File: config.mk
export PLATFORM = asap7
export DESIGN_NAME = lsu_ctrl
export DESIGN_NICKNAME = d
export VERILOG_FILES = /design/src/rtl/lsu_ctrl.sv
export SDC_FILE = /design/constraint.sdc
export NUM_CORES = 1
export LEC_CHECK = 0
export BUFFER_PORTS_ARGS = -buffer_cell BUFx2_ASAP7_75t_R
export CAP_MARGIN = 0
export CORE_MARGIN = 1
export CORE_UTILIZATION = 50
export CORNER = BC
export DETAILED_ROUTE_END_ITERATION = 12
export GPL_TIMING_DRIVEN = 0
export MAX_ROUTING_LAYER = M5
export PLACE_DENSITY_LB_ADDON = 0.25
export SLEW_MARGIN = 20
export SYNTH_ARGS = -nofsm -noshare
export SYNTH_HDL_FRONTEND = slang
export SYNTH_SLANG_ARGS = --single-unit
File: constraint.sdc
# times in ps, capacitances in fF
create_clock -name clk -period 505 [get_ports clk]
set_clock_uncertainty 5 [all_clocks]
set_input_delay 101 -clock clk [delete_from_list [all_inputs] [get_ports clk]]
set_output_delay 101 -clock clk [all_outputs]
set_load 1 [all_outputs]
File: src/rtl/lsu_ctrl.sv
// Load/store control unit in front of a word-wide data memory.
// Sub-word stores are read-modify-write; sub-word loads are lane-extracted and extended here.
module lsu_ctrl #(
    parameter int ADDR_W = 10
) (
    input  logic        clk,
    input  logic        rst_n,
    input  logic        req_valid,
    output logic        req_ready,
    input  logic        req_we,
    input  logic [1:0]  req_size,
    input  logic        req_unsigned,
    input  logic [31:0] req_addr,
    input  logic [31:0] req_wdata,
    output logic        rsp_valid,
    output logic [31:0] rsp_rdata,
    output logic        rsp_err,
    output logic [4:0]  mem_memi,
    output logic [31:0] mem_addr,
    output logic [31:0] mem_data,
    output logic        mem_wren,
    input  logic [31:0] mem_rdata
);

    typedef enum logic [1:0] {IDLE, READ, WRITE, RESP} state_t;

    state_t      state_reg;
    logic        we_reg;
    logic [1:0]  size_reg;
    logic        uns_reg;
    logic [31:0] addr_reg;
    logic [31:0] wdata_reg;
    logic [31:0] rdata_reg;
    logic        err_reg;

    logic        req_err;
    logic [7:0]  lane [4];
    logic [3:0]  lane_sel;
    logic [31:0] merged;
    logic [7:0]  byte_val;
    logic [15:0] half_val;
    logic [31:0] load_data;

    always_comb begin
        req_err = (req_size == 2'd3)
               || (req_size == 2'd1 && req_addr[0])
               || (req_size == 2'd2 && req_addr[1:0] != 2'd0)
               || (|req_addr[31:ADDR_W]);
    end

    // Per-byte lane view of the read word; selected lanes take store data, the rest keep memory data.
    for (genvar gi = 0; gi < 4; gi++) begin : g_lane
        assign lane[gi]     = mem_rdata[8*gi +: 8];
        assign lane_sel[gi] = (size_reg == 2'd0) ? (addr_reg[1:0] == 2'(gi))
                                                 : (addr_reg[1] == 1'(gi / 2));
        assign merged[8*gi +: 8] = !lane_sel[gi]     ? lane[gi] :
                                   (size_reg == 2'd0) ? wdata_reg[7:0]
                                                      : wdata_reg[8*(gi % 2) +: 8];
    end

    assign byte_val = lane[addr_reg[1:0]];
    assign half_val = addr_reg[1] ? mem_rdata[31:16] : mem_rdata[15:0];

    always_comb begin
        case (size_reg)
            2'd0:    load_data = {{24{!uns_reg && byte_val[7]}}, byte_val};
            2'd1:    load_data = {{16{!uns_reg && half_val[15]}}, half_val};
            default: load_data = mem_rdata;
        endcase
    end

    always_ff @(posedge clk) begin
        if (!rst_n) begin
            state_reg <= IDLE;
            we_reg    <= 1'b0;
            size_reg  <= 2'd0;
            uns_reg   <= 1'b0;
            addr_reg  <= 32'd0;
            wdata_reg <= 32'd0;
            rdata_reg <= 32'd0;
            err_reg   <= 1'b0;
        end else begin
            case (state_reg)
                IDLE: begin
                    if (req_valid) begin
                        we_reg    <= req_we;
                        size_reg  <= req_size;
                        uns_reg   <= req_unsigned;
                        addr_reg  <= req_addr;
                        wdata_reg <= req_wdata;
                        rdata_reg <= 32'd0;
                        err_reg   <= req_err;
                        if (req_err)
                            state_reg <= RESP;
                        else if (!req_we || req_size != 2'd2)
                            state_reg <= READ;
                        else
                            state_reg <= WRITE;
                    end
                end
                READ: begin
                    // Sub-word stores reuse the store-data register to hold the merged word.
                    if (we_reg) begin
                        wdata_reg <= merged;
                        state_reg <= WRITE;
                    end else begin
                        rdata_reg <= load_data;
                        state_reg <= RESP;
                    end
                end
                WRITE:   state_reg <= RESP;
                RESP:    state_reg <= IDLE;
                default: state_reg <= IDLE;
            endcase
        end
    end

    assign req_ready = (state_reg == IDLE);
    assign rsp_valid = (state_reg == RESP);
    assign rsp_rdata = rdata_reg;
    assign rsp_err   = err_reg;
    assign mem_addr  = {addr_reg[31:2], 2'b00};
    assign mem_memi  = (state_reg == READ)  ? 5'b11001 :
                       (state_reg == WRITE) ? 5'b11010 : 5'b00000;
    assign mem_wren  = (state_reg == WRITE) && rst_n;
    assign mem_data  = (state_reg == WRITE) ? wdata_reg : 32'd0;

endmodule

# Word-level counts from Yosys, hierarchy flattened
# Cells that the tools add are included.
# totals
register_bits	103
output_inout_bits	105
wordCells	76
# classes
order_cmp	1
eq_ne	15
n_mux	28
bitwise	2
n_reduce_logical	21
# op_table
op	n
$pmux 32 s2	3
$mux 32	5
$mux 8	7
$reduce_or 22->1	1
$bmux 8 s2	1
$mux 16	1
$eq 2x2->1 const B	6
$mux 5	2
$ne 2x2->1 const B	5
$eq 2x1->1 const B	4
$pmux 2 s4	1
$logic_not 2->1	3
$mux 2	3
$reduce_and 3->1	2
$logic_and 1x1->1	5
$mux 1	5
$logic_or 1x1->1	4
$reduce_and 4->1	1
$reduce_bool 2->1	2
$ge 3x3->1 const B	1
$not 2->3	1
$logic_not 1->1	2
$reduce_and 2->1	1
$not 1->1	1

# Logic depth before layout (Yosys ltp)
# Gate-level depths: netlist of the first run.
# depth
ltp_word	8
ltp_mapped	8
depth_no_buf	6

# Least setup slack after synthesis of the first run
# No wires, ideal clock.
# synth_timing
path_kind	input-to-output
startpoint	input port rst_n
endpoint	output port mem_wren
t_arrival_ps	161.0
required_ps	399.0
slack_ps	238.0
path_stages	3
path_buffers	2
cell_sequence	BUFx2 BUFx2 AND3x1
# synth_between
elab_chain_cells	1
# synth_rtl
element	line	source
start, declared	7	input logic rst_n,
$logic_and 1x1->1	125	assign mem_wren = (state_reg == WRITE) && rst_n;
end, declared	21	output logic mem_wren,
# No other way between the ends.

# Final worst setup path of the first run
# layout_timing
startpoint	register state_reg[0]
endpoint	output port mem_memi[4]
# layout_between
elab_chain_cells	3
word_cells_on_any_way	4
classes_between	eq/ne (2); mux (2)
# layout_rtl
element	line	source
start, declared	27	state_t state_reg;
start signal, assigned	74	state_reg <= IDLE;
start signal, assigned	94	state_reg <= RESP;
start signal, assigned	96	state_reg <= READ;
$eq 2x2->1	124	(state_reg == WRITE) ? 5'b11010 : 5'b00000;
$mux 5	124	
$mux 5 *	123	assign mem_memi = (state_reg == READ) ? 5'b11001 :
end, declared	18	output logic [4:0] mem_memi,
# Mark *: on every way between the ends. The rest lies on a longest branch, timed or not.

==> flow_metrics.env, run 1 <==
export IMPL_outcome="complete, no violations"
export IMPL_floorplan_die_height_um=15.7
export IMPL_cp_required_ps=399
export IMPL_timing_reg2reg_worst_path_depth=7
export IMPL_final_min_period_over_clock_period=0.655
export IMPL_report_final_setup_viol=0
export IMPL_area_delta_synth_final_pct=22.2
export IMPL_postPlaceCellArea_um2=112
export IMPL_detail_route_first_pass_iterations=4
export IMPL_num_vias=8395
export IMPL_m2Wirelength_um=911
export IMPL_cts_sinks=103
export IMPL_yosysTopAreaCell="DFFHQNx1_ASAP7_75t_R"
export IMPL_async_flop_share=0
export IMPL_grt_use_total=0.162
export IMPL_final_nets=1125
export IMPL_floorplan_initialDensity=0.511
export IMPL_crit_buf_inv=4
export IMPL_clk_transition_reported_paths_ps=23
export IMPL_worst_path_max_delay_cell="NAND2x1_ASAP7_75t_R"
export IMPL_crit_path_frequent_cell="BUFx2_ASAP7_75t_R"
export IMPL_viasPerCell=7.45
export IMPL_setup_repair_after_global_routing_missed_its_margin="no"
export IMPL_cp_data_arrival_time_ps=225
export IMPL_max_freq_mhz=3020
export IMPL_finalHoldViolCount=0
export IMPL_tns_ps=0
export IMPL_power_ir_vdd_worst_v=0.00312
export IMPL_post_cts_hold_buffer_count=0
export IMPL_layout_drive_gt1_share=0.557
export IMPL_n_antenna_cell=0
export IMPL_htreeDepth=3
export IMPL_critical_path_max_stage_delay_ps=45
export IMPL_min_delay_path_class="reg -> reg"
export IMPL_timing_max_slew_rel_slack=0.736
export IMPL_ys_warn_count=1
export IMPL_power_static_leakage_uw=0.0737
export IMPL_wl_m4_um=349
export IMPL_overall_overflow_remaining_after_global_route=0
export IMPL_startpoint_type="register"
export IMPL_synth_cell_types=31
export IMPL_drt_wirelength_per_cell_um=2.29
export IMPL_cts_resized=0
export IMPL_io_pins=208
export IMPL_worstSkewPairLatency_ps=51
export IMPL_cp_max_fo=10
export IMPL_post_place_ws_ps=192
export IMPL_wire_length_of_the_first_global_routing_pass_mm=3.93
export IMPL_powerDensity_nw_per_um2=8350
export IMPL_layout_commonest_cell="BUFx2_ASAP7_75t_R"
export IMPL_routabilityCongestion=0.707
export IMPL_post_route_drc_count=0
export IMPL_chipWidth_um=15.7
export IMPL_synthesis_area_um2=94.3
export IMPL_dieArea_um2=248
export IMPL_detail_route_antenna_nets=0
export IMPL_tritoncts="built"
export IMPL_timing_critical_path_max_delay_family="buffers and inverters"
export IMPL_ctsLongestPathBuffers=2
export IMPL_yosysTopAreaCellShare=0.318
export IMPL_max_cap_violations=0
export IMPL_final_cell_mix="BUFx2_ASAP7_75t_R, AO21x1_ASAP7_75t_R, DFFHQNx1_ASAP7_75t_R"
export IMPL_numCtsBuffers=9
export IMPL_timing_max_transition_violations_final=0
export IMPL_floorplan_core_area_um2=184
export IMPL_fin_area_um2=115
export IMPL_worst_path_stages=6
export IMPL_detailedPlacementHpwl_mm=2.07
export IMPL_setup_ws_ps=174
export IMPL_setup_buffers_after_cts=0
export IMPL_syn_mean_instance_area_um2=0.117
export IMPL_critical_path_class="reg -> out"
export IMPL_first_global_vias=7743
export IMPL_timing_critical_path_cells="BUFx4f -> BUFx2 -> NAND2x1 -> NAND2x1 -> BUFx2 -> BUFx2"
export IMPL_tightestPinTransition_ps=84.5
export IMPL_report_power_total_uw=962
export IMPL_rows=50
export IMPL_grt_start_max_net_pins=18
export IMPL_wirelength_mm=2.58
export IMPL_sequential_fraction_of_the_synthesis_area=0.318
export IMPL_buffers_added_on_ports=204
export IMPL_cts_root_buf="BUFx4_ASAP7_75t_R"
export IMPL_synth_area_leaders="DFFHQNx1_ASAP7_75t_R, AO21x1_ASAP7_75t_R, OA211x2_ASAP7_75t_R"
export IMPL_fin_hold_ws_ps=41.4
export IMPL_final_period_minus_worst_setup_slack_ps=331
export IMPL_hold_path_cell_count=2
export IMPL_top_layer="M5"
export IMPL_netlist_instances=805
export IMPL_synth_ff_latch_count=103
export IMPL_dominantRegCellSynth="DFFHQNx1_ASAP7_75t_R"
export IMPL_amount_of_wire_on_m3_after_detailed_routing_mm=1.17
export IMPL_end_kind="primary output"
export IMPL_drtIter0Drc=257
## worst register-to-register path, stage by stage (launching register included)
cell	delay, ps
DFFHQNx1_ASAP7_75t_R	53
BUFx2_ASAP7_75t_R	33
INVx3_ASAP7_75t_R	19
AND3x1_ASAP7_75t_R	22
BUFx3_ASAP7_75t_R	19
BUFx4f_ASAP7_75t_R	24
OA31x2_ASAP7_75t_R	26
OA21x2_ASAP7_75t_R	15
## kinds of logic (layout without fill, tap and decap cells)
family | after synthesis | in the layout | share of synthesized area
AND/OR/NAND/NOR | 166 | 166 | 0.157
buffers and inverters | 202 | 422 | 0.131
other | 1 | 3 | 0.000464
AO/OA/AOI/OAI | 333 | 333 | 0.393
flip-flops | 103 | 103 | 0.318
## cell type report
type / instances / area [um^2]
multi-input combinational: 499 / 51.8
tie: 3 / 0.131
timing repair buffer: 204 / 14.9
fill: 1087 / 69.2
buffer: 105 / 8.05
inverter: 97 / 4.33
clock buffer: 14 / 2.38
clock inverter: 2 / 0.642
tap: 100 / 2.92
sequential: 103 / 30.0
## routing by layer
layer | GRT usage | vias to the layer above
M7 | - | -
M1 | - | 3210
M2 | 0.282 | 4338
M5 | 0.0405 | 0
M4 | 0.0449 | 166
M6 | - | 0
M3 | 0.242 | 681
## power by group
| group | switching [uW] | leakage, uW | internal, uW |
|---|---|---|---|
| Sequential | 19.1 | 0.0167 | 352 |
| Combinational | 169 | 0.0547 | 178 |
| Clock | 113 | 0.00233 | 130 |
| Total | 301 | 0.0737 | 661 |
## worst paths after layout
| check | slack (ps) | from | end |
|---|---|---|---|
| worst min-delay path | 41 | rsp_rdata[8] | rsp_rdata[8] |
| worst min register to register | 41 | rsp_rdata[8] | rsp_rdata[8] |
| worst max register to register | 283 | size_reg[0] | rsp_rdata[23] |
| worst max-delay path | 174 | state_reg[0] | mem_memi[4] |
## synthesized netlist by cell type (all sizes together) (12+ instances only)
| cell type | number |
|---|---|
| NOR2 | 12 |
| AO32 | 16 |
| AND2 | 65 |
| DFFHQN | 103 |
| NAND2 | 27 |
| OA211 | 77 |
| INV | 97 |
| OA31 | 16 |
| AND3 | 52 |
| BUF | 105 |
| OA21 | 78 |
| AO21 | 116 |
## per-stage QoR
step	util	cells
2_1_floorplan	-	807
3_5_place_dp	0.608	1111
4_1_cts	0.625	1127
3_3_place_gp	0.608	1111
6_report	0.625	1127
5_1_grt	0.625	1127
Power figures use the tool's default switching activity.
==> run 2: changes to the inputs <==
Settings changed: ABC_AREA set to 1, CORE_UTILIZATION 50 to 49.
Clock period 505 ps to 280 ps, I/O delays scaled along.
==> flow_metrics.env, run 2 <==
export IMPL_cts_sinks=103
export IMPL_timing_reg2reg_worst_path_depth=8
export IMPL_synth_ff_latch_count=103
export IMPL_detailedPlacementHpwl_mm=1.90
export IMPL_powerDensity_nw_per_um2=14800
export IMPL_n_fill_cell=1133
export IMPL_chipWidth_um=15.8
export IMPL_buffers_added_on_ports=203
export IMPL_detail_route_antenna_nets=0
export IMPL_dominantRegCellSynth="DFFHQNx1_ASAP7_75t_R"
export IMPL_power_ir_vdd_worst_v=0.00434
export IMPL_ys_warn_count=1
export IMPL_post_route_drc_count=0
export IMPL_post_cts_hold_buffer_count=0
export IMPL_setup_ws_ps=8.89
export IMPL_grt_start_max_net_pins=18
export IMPL_wire_length_of_the_first_global_routing_pass_mm=3.51
export IMPL_final_nets=1124
export IMPL_amount_of_wire_on_m3_after_detailed_routing_mm=1.04
export IMPL_floorplan_initialDensity=0.503
export IMPL_synthMostInstantiatedCell="INVx1_ASAP7_75t_R"
export IMPL_worstSetupStartpoint="state_reg[1]"
export IMPL_n_antenna_cell=0
export IMPL_grt_use_total=0.146
export IMPL_rows=50
export IMPL_num_vias=7529
export IMPL_cp_required_ps=219
export IMPL_yosysTopAreaCellShare=0.321
export IMPL_yosysTopAreaCell="DFFHQNx1_ASAP7_75t_R"
export IMPL_clk_transition_reported_paths_ps=23
export IMPL_min_delay_path_class="in -> reg"
export IMPL_first_global_vias=7288
export IMPL_drtIter0Drc=110
export IMPL_r2r_setup_slack_ps=63
export IMPL_dieArea_um2=250
export IMPL_power_static_leakage_uw=0.0677
export IMPL_synth_cell_types=26
export IMPL_floorplan_die_height_um=15.8
export IMPL_syn_mean_instance_area_um2=0.117
export IMPL_routabilityCongestion=0.642
export IMPL_m2Wirelength_um=843
export IMPL_top_layer="M5"
export IMPL_max_freq_mhz=3690
export IMPL_final_cell_mix="BUFx2_ASAP7_75t_R, INVx1_ASAP7_75t_R, DFFHQNx1_ASAP7_75t_R"
export IMPL_cp_max_fo=17
export IMPL_tightestPinTransition_ps=71.8
export IMPL_reg2reg_to="wdata_reg[6]"
export IMPL_async_flop_share=0
export IMPL_post_place_ws_ps=30.0
export IMPL_floorplan_core_area_um2=186
export IMPL_synthesis_area_um2=93.6
export IMPL_tns_ps=0
export IMPL_startpoint_type="register"
export IMPL_cp_data_arrival_time_ps=210
export IMPL_area_delta_synth_final_pct=21.8
export IMPL_ctsLongestPathBuffers=2
export IMPL_critical_path_class="reg -> out"
export IMPL_report_final_setup_viol=0
export IMPL_tritoncts="built"
export IMPL_drt_wirelength_per_cell_um=2.04
export IMPL_finalHoldViolCount=0
export IMPL_final_min_period_over_clock_period=0.968
export IMPL_viasPerCell=6.69
export IMPL_final_period_minus_worst_setup_slack_ps=271
export IMPL_wl_m4_um=279
export IMPL_cts_root_buf="BUFx4_ASAP7_75t_R"
export IMPL_netlist_instances=803
export IMPL_synth_area_leaders="DFFHQNx1_ASAP7_75t_R, AOI21x1_ASAP7_75t_R, OA21x2_ASAP7_75t_R"
export IMPL_timing_max_transition_violations_final=0
export IMPL_sequential_fraction_of_the_synthesis_area=0.321
export IMPL_layout_commonest_cell="BUFx2_ASAP7_75t_R"
export IMPL_wirelength_mm=2.30
export IMPL_critical_path_reg2reg_startpoint="state_reg[1]"
export IMPL_end_kind="primary output"
export IMPL_overall_overflow_remaining_after_global_route=0
export IMPL_htreeDepth=3
export IMPL_layout_drive_gt1_share=0.421
export IMPL_detail_route_first_pass_iterations=4
export IMPL_setup_repair_after_global_routing_missed_its_margin="no"
export IMPL_timing_max_slew_rel_slack=0.776
export IMPL_synth_common_cells="INVx1_ASAP7_75t_R, DFFHQNx1_ASAP7_75t_R, AOI21x1_ASAP7_75t_R"
export IMPL_outcome="complete, no violations"
export IMPL_crit_path_end="mem_memi[4]"
export IMPL_numCtsBuffers=9
export IMPL_report_power_total_uw=1690
export IMPL_max_cap_violations=0
export IMPL_worstSkewPairLatency_ps=51
export IMPL_io_pins=208
-- run 2: final cells by class --
type                            count  area, um^2  area share
Inverter                          116        5.19      0.0456
Clock buffer                       13        1.62      0.0142
Timing Repair Buffer              207        15.4       0.135
Buffer                             89        7.55      0.0663
Tie cell                            3       0.131     0.00115
Clock inverter                      3       0.467     0.00410
Sequential cell                   103        30.0       0.264
Tap cell                          100        2.92      0.0256
Multi-Input combinational cell    492        50.6       0.444
-- run 2: critical path, cell delays in order, from the launching register on --
cell and delay, ps:
DFFHQNx1_ASAP7_75t_R 49, INVx2_ASAP7_75t_R 12, NOR2x2_ASAP7_75t_R 18, INVx3_ASAP7_75t_R 23, NAND2x1_ASAP7_75t_R 20, BUFx2_ASAP7_75t_R 16, BUFx2_ASAP7_75t_R 13
-- run 2: metrics by stage --
| step | cells | util | hold WS, ps | area, um^2 |
|---|---|---|---|---|
| floorplan | 805 | - | 35.6 | 93.6 |
| global placement | 1108 | 0.599 | 37.5 | 111 |
| detailed placement | 1108 | 0.599 | 38.0 | 111 |
| CTS | 1126 | 0.613 | 10.6 | 114 |
| global route | 1126 | 0.613 | 8.01 | 114 |
| finish | 1126 | 0.613 | 12.3 | 114 |
-- run 2: power breakdown --
group | internal [uW] | total [uW] | switching [uW] | leakage (uW)
clock | 150 | 345 | 195 | 0.00151
combinational | 288 | 659 | 371 | 0.0495
sequential | 647 | 685 | 37.9 | 0.0167
-- run 2: timing repair --
item	CTS	global route
gates resized for setup	2	1
setup endpoints to repair	11	1
setup buffers	4	0
hold endpoints to repair	0	0
-- run 2: worst min-delay path by stage --
| stage | from | end | slack, ps | depth (start not counted) |
|---|---|---|---|---|
| after global placement | wdata_reg[7] | wdata_reg[7] | 38 | 1 |
| after global routing | req_addr[2] | addr_reg[2] | 8 | 2 |
| after floorplan | wdata_reg[7] | wdata_reg[7] | 36 | 1 |
| after CTS | req_addr[6] | addr_reg[6] | 11 | 2 |
| final | req_addr[8] | addr_reg[8] | 12 | 2 |
| after detailed placement | wdata_reg[7] | wdata_reg[7] | 38 | 1 |
-- run 2: kinds of logic after synthesis --
group	count (synthesis)	share of synthesized area
other	1	0.000468
DFF	103	0.321
buffers and inverters	207	0.137
and+or+nand+nor	153	0.148
AOI/OAI and AO/OA	339	0.393
-- run 2: layer usage --
metal,vias to the layer above,track usage
M4,114,0.0460
M7,-,-
M1,3031,-
M3,453,0.215
M2,3931,0.247
M6,0,-
M5,0,0.0397
==> run 3: changes to the inputs <==
Settings changed: CORE_UTILIZATION 49 to 50.
Clock period 280 ps to 340 ps, I/O delays scaled along.
==> flow_metrics.env, run 3 (synthesis results as in run 2) <==
export IMPL_outcome="complete, no violations"
export IMPL_tns_ps=0
export IMPL_fin_area_um2=114
export IMPL_clk_transition_reported_paths_ps=27
export IMPL_floorplan_die_height_um=15.7
export IMPL_io_pins=208
export IMPL_final_min_period_over_clock_period=0.938
export IMPL_grt_start_max_net_pins=19
export IMPL_cp_max_fo=10
export IMPL_layout_drive_gt1_share=0.420
export IMPL_rows=50
export IMPL_worst_path_max_delay_cell="DFFHQNx1_ASAP7_75t_R"
export IMPL_critical_path_max_stage_delay_ps=49
export IMPL_multi_input_area_um2=50.6
export IMPL_post_route_drc_count=0
export IMPL_max_freq_mhz=3140
export IMPL_tightestPinTransition_ps=71.2
export IMPL_first_global_vias=7160
export IMPL_placed_cells=1108
export IMPL_numCtsBuffers=9
export IMPL_routabilityCongestion=0.642
export IMPL_setup_buffers_after_cts=0
export IMPL_regArea_um2=30.0
export IMPL_wirelength_mm=2.24
export IMPL_amount_of_wire_on_m3_after_detailed_routing_mm=1.01
export IMPL_finalHoldViolCount=0
export IMPL_htreeDepth=3
export IMPL_final_instance_count_excl_fill=1124
export IMPL_min_delay_path_class="in -> reg"
export IMPL_worstSkewPairLatency_ps=51
export IMPL_drt_wirelength_per_cell_um=2.00
export IMPL_end_kind="primary output"
export IMPL_wl_m4_um=258
export IMPL_setup_repair_after_global_routing_missed_its_margin="no"
export IMPL_report_final_setup_viol=0
export IMPL_detail_route_first_pass_iterations=6
export IMPL_buffers_added_on_ports=203
export IMPL_final_nets=1122
export IMPL_crit_buf_inv=5
export IMPL_ctsLongestPathBuffers=2
export IMPL_crit_path_frequent_cell="BUFx2_ASAP7_75t_R"
export IMPL_m2Wirelength_um=836
export IMPL_cts_root_buf="BUFx4_ASAP7_75t_R"
export IMPL_floorplan_core_area_um2=184
export IMPL_timing_max_transition_violations_final=0
export IMPL_startpoint_type="register"
export IMPL_final_cell_mix="BUFx2_ASAP7_75t_R, INVx1_ASAP7_75t_R, DFFHQNx1_ASAP7_75t_R"
export IMPL_dieArea_um2=246
export IMPL_tritoncts="built"
export IMPL_postPlaceCellArea_um2=111
export IMPL_power_ir_vdd_worst_v=0.00410
export IMPL_layout_core_utilization=0.621
export IMPL_cts_sinks=103
export IMPL_grt_use_total=0.144
export IMPL_n_fill_cell=1100
export IMPL_floorplan_initialDensity=0.509
export IMPL_drtIter0Drc=102
export IMPL_post_cts_hold_buffer_count=0
export IMPL_powerDensity_nw_per_um2=12500
export IMPL_cp_data_arrival_time_ps=246
export IMPL_cp_required_ps=267
export IMPL_chipWidth_um=15.7
export IMPL_cts_resized=0
export IMPL_final_period_minus_worst_setup_slack_ps=319
export IMPL_critical_path_class="reg -> out"
export IMPL_wire_length_of_the_first_global_routing_pass_mm=3.47
export IMPL_power_static_leakage_uw=0.0674
export IMPL_area_delta_synth_final_pct=21.9
export IMPL_detailedPlacementHpwl_mm=1.87
export IMPL_num_vias=7400
export IMPL_max_cap_violations=0
export IMPL_detail_route_antenna_nets=0
export IMPL_timing_critical_path_cells="BUFx2 -> NOR2x1 -> INVx2 -> BUFx2 -> NAND2x1 -> BUFx2 -> BUFx2"
export IMPL_timing_max_slew_rel_slack=0.777
export IMPL_overall_overflow_remaining_after_global_route=0
export IMPL_layout_commonest_cell="BUFx2_ASAP7_75t_R"
export IMPL_viasPerCell=6.58
export IMPL_n_antenna_cell=0
export IMPL_timing_critical_path_max_delay_family="buffers and inverters"
run 3: path summary, 6_finish.rpt:
kind | from | endpoint | slack, ps | cells past startpoint
worst min-delay path | req_addr[9] | addr_reg[9] | 23 | 2
worst max-delay path | state_reg[1] | mem_memi[4] | 21 | 7
worst max register to register | addr_reg[0] | rsp_rdata[26] | 128 | 8
worst min register to register | wdata_reg[7] | wdata_reg[7] | 39 | 1
run 3: routing by layer:
| metal | share of wire | vias to the layer above | GRT usage |
|---|---|---|---|
| M1 | - | 3027 | - |
| M2 | 0.37 | 3804 | 0.248 |
| M3 | 0.45 | 454 | 0.212 |
| M4 | 0.12 | 115 | 0.0380 |
| M5 | 0.063 | 0 | 0.0443 |
| M6 | 0 | 0 | - |
| M7 | 0 | - | - |
run 3: where the power goes:
| group | leakage, uW | total, uW | internal, uW | switching (uW) |
|---|---|---|---|---|
| Sequential | 0.0167 | 564 | 533 | 31.2 |
| Clock | 0.00199 | 330 | 155 | 175 |
| Combinational | 0.0487 | 536 | 233 | 303 |
run 3: stage by stage:
stage	worst slack (ps)	hold WS, ps	total power (uW)
4_1_cts	22.2	22.4	1430
3_5_place_dp	80.1	38.4	1120
2_1_floorplan	103	35.6	999
3_3_place_gp	81.0	38.0	1120
6_report	21.1	22.5	1430
5_1_grt	9.72	19.0	1470
run 3: worst reg2reg max path: cells and delay by family, from the launching register on:
kind / cells / stage delay (ps)
AO/OA/AOI/OAI: 4 / 67
flip-flops: 1 / 51
buffers and inverters: 2 / 54
AND/OR/NAND/NOR: 2 / 25
run 3: cell type report:
| type | count | share of cell area |
|---|---|---|
| Clock inverter | 4 | 0.00780 |
| Sequential cell | 103 | 0.263 |
| Multi-Input combinational cell | 492 | 0.444 |
| Timing Repair Buffer | 203 | 0.130 |
| Tap cell | 100 | 0.0256 |
| Clock buffer | 12 | 0.0160 |
| Tie cell | 3 | 0.00115 |
| Inverter | 116 | 0.0451 |
| Buffer | 91 | 0.0675 |
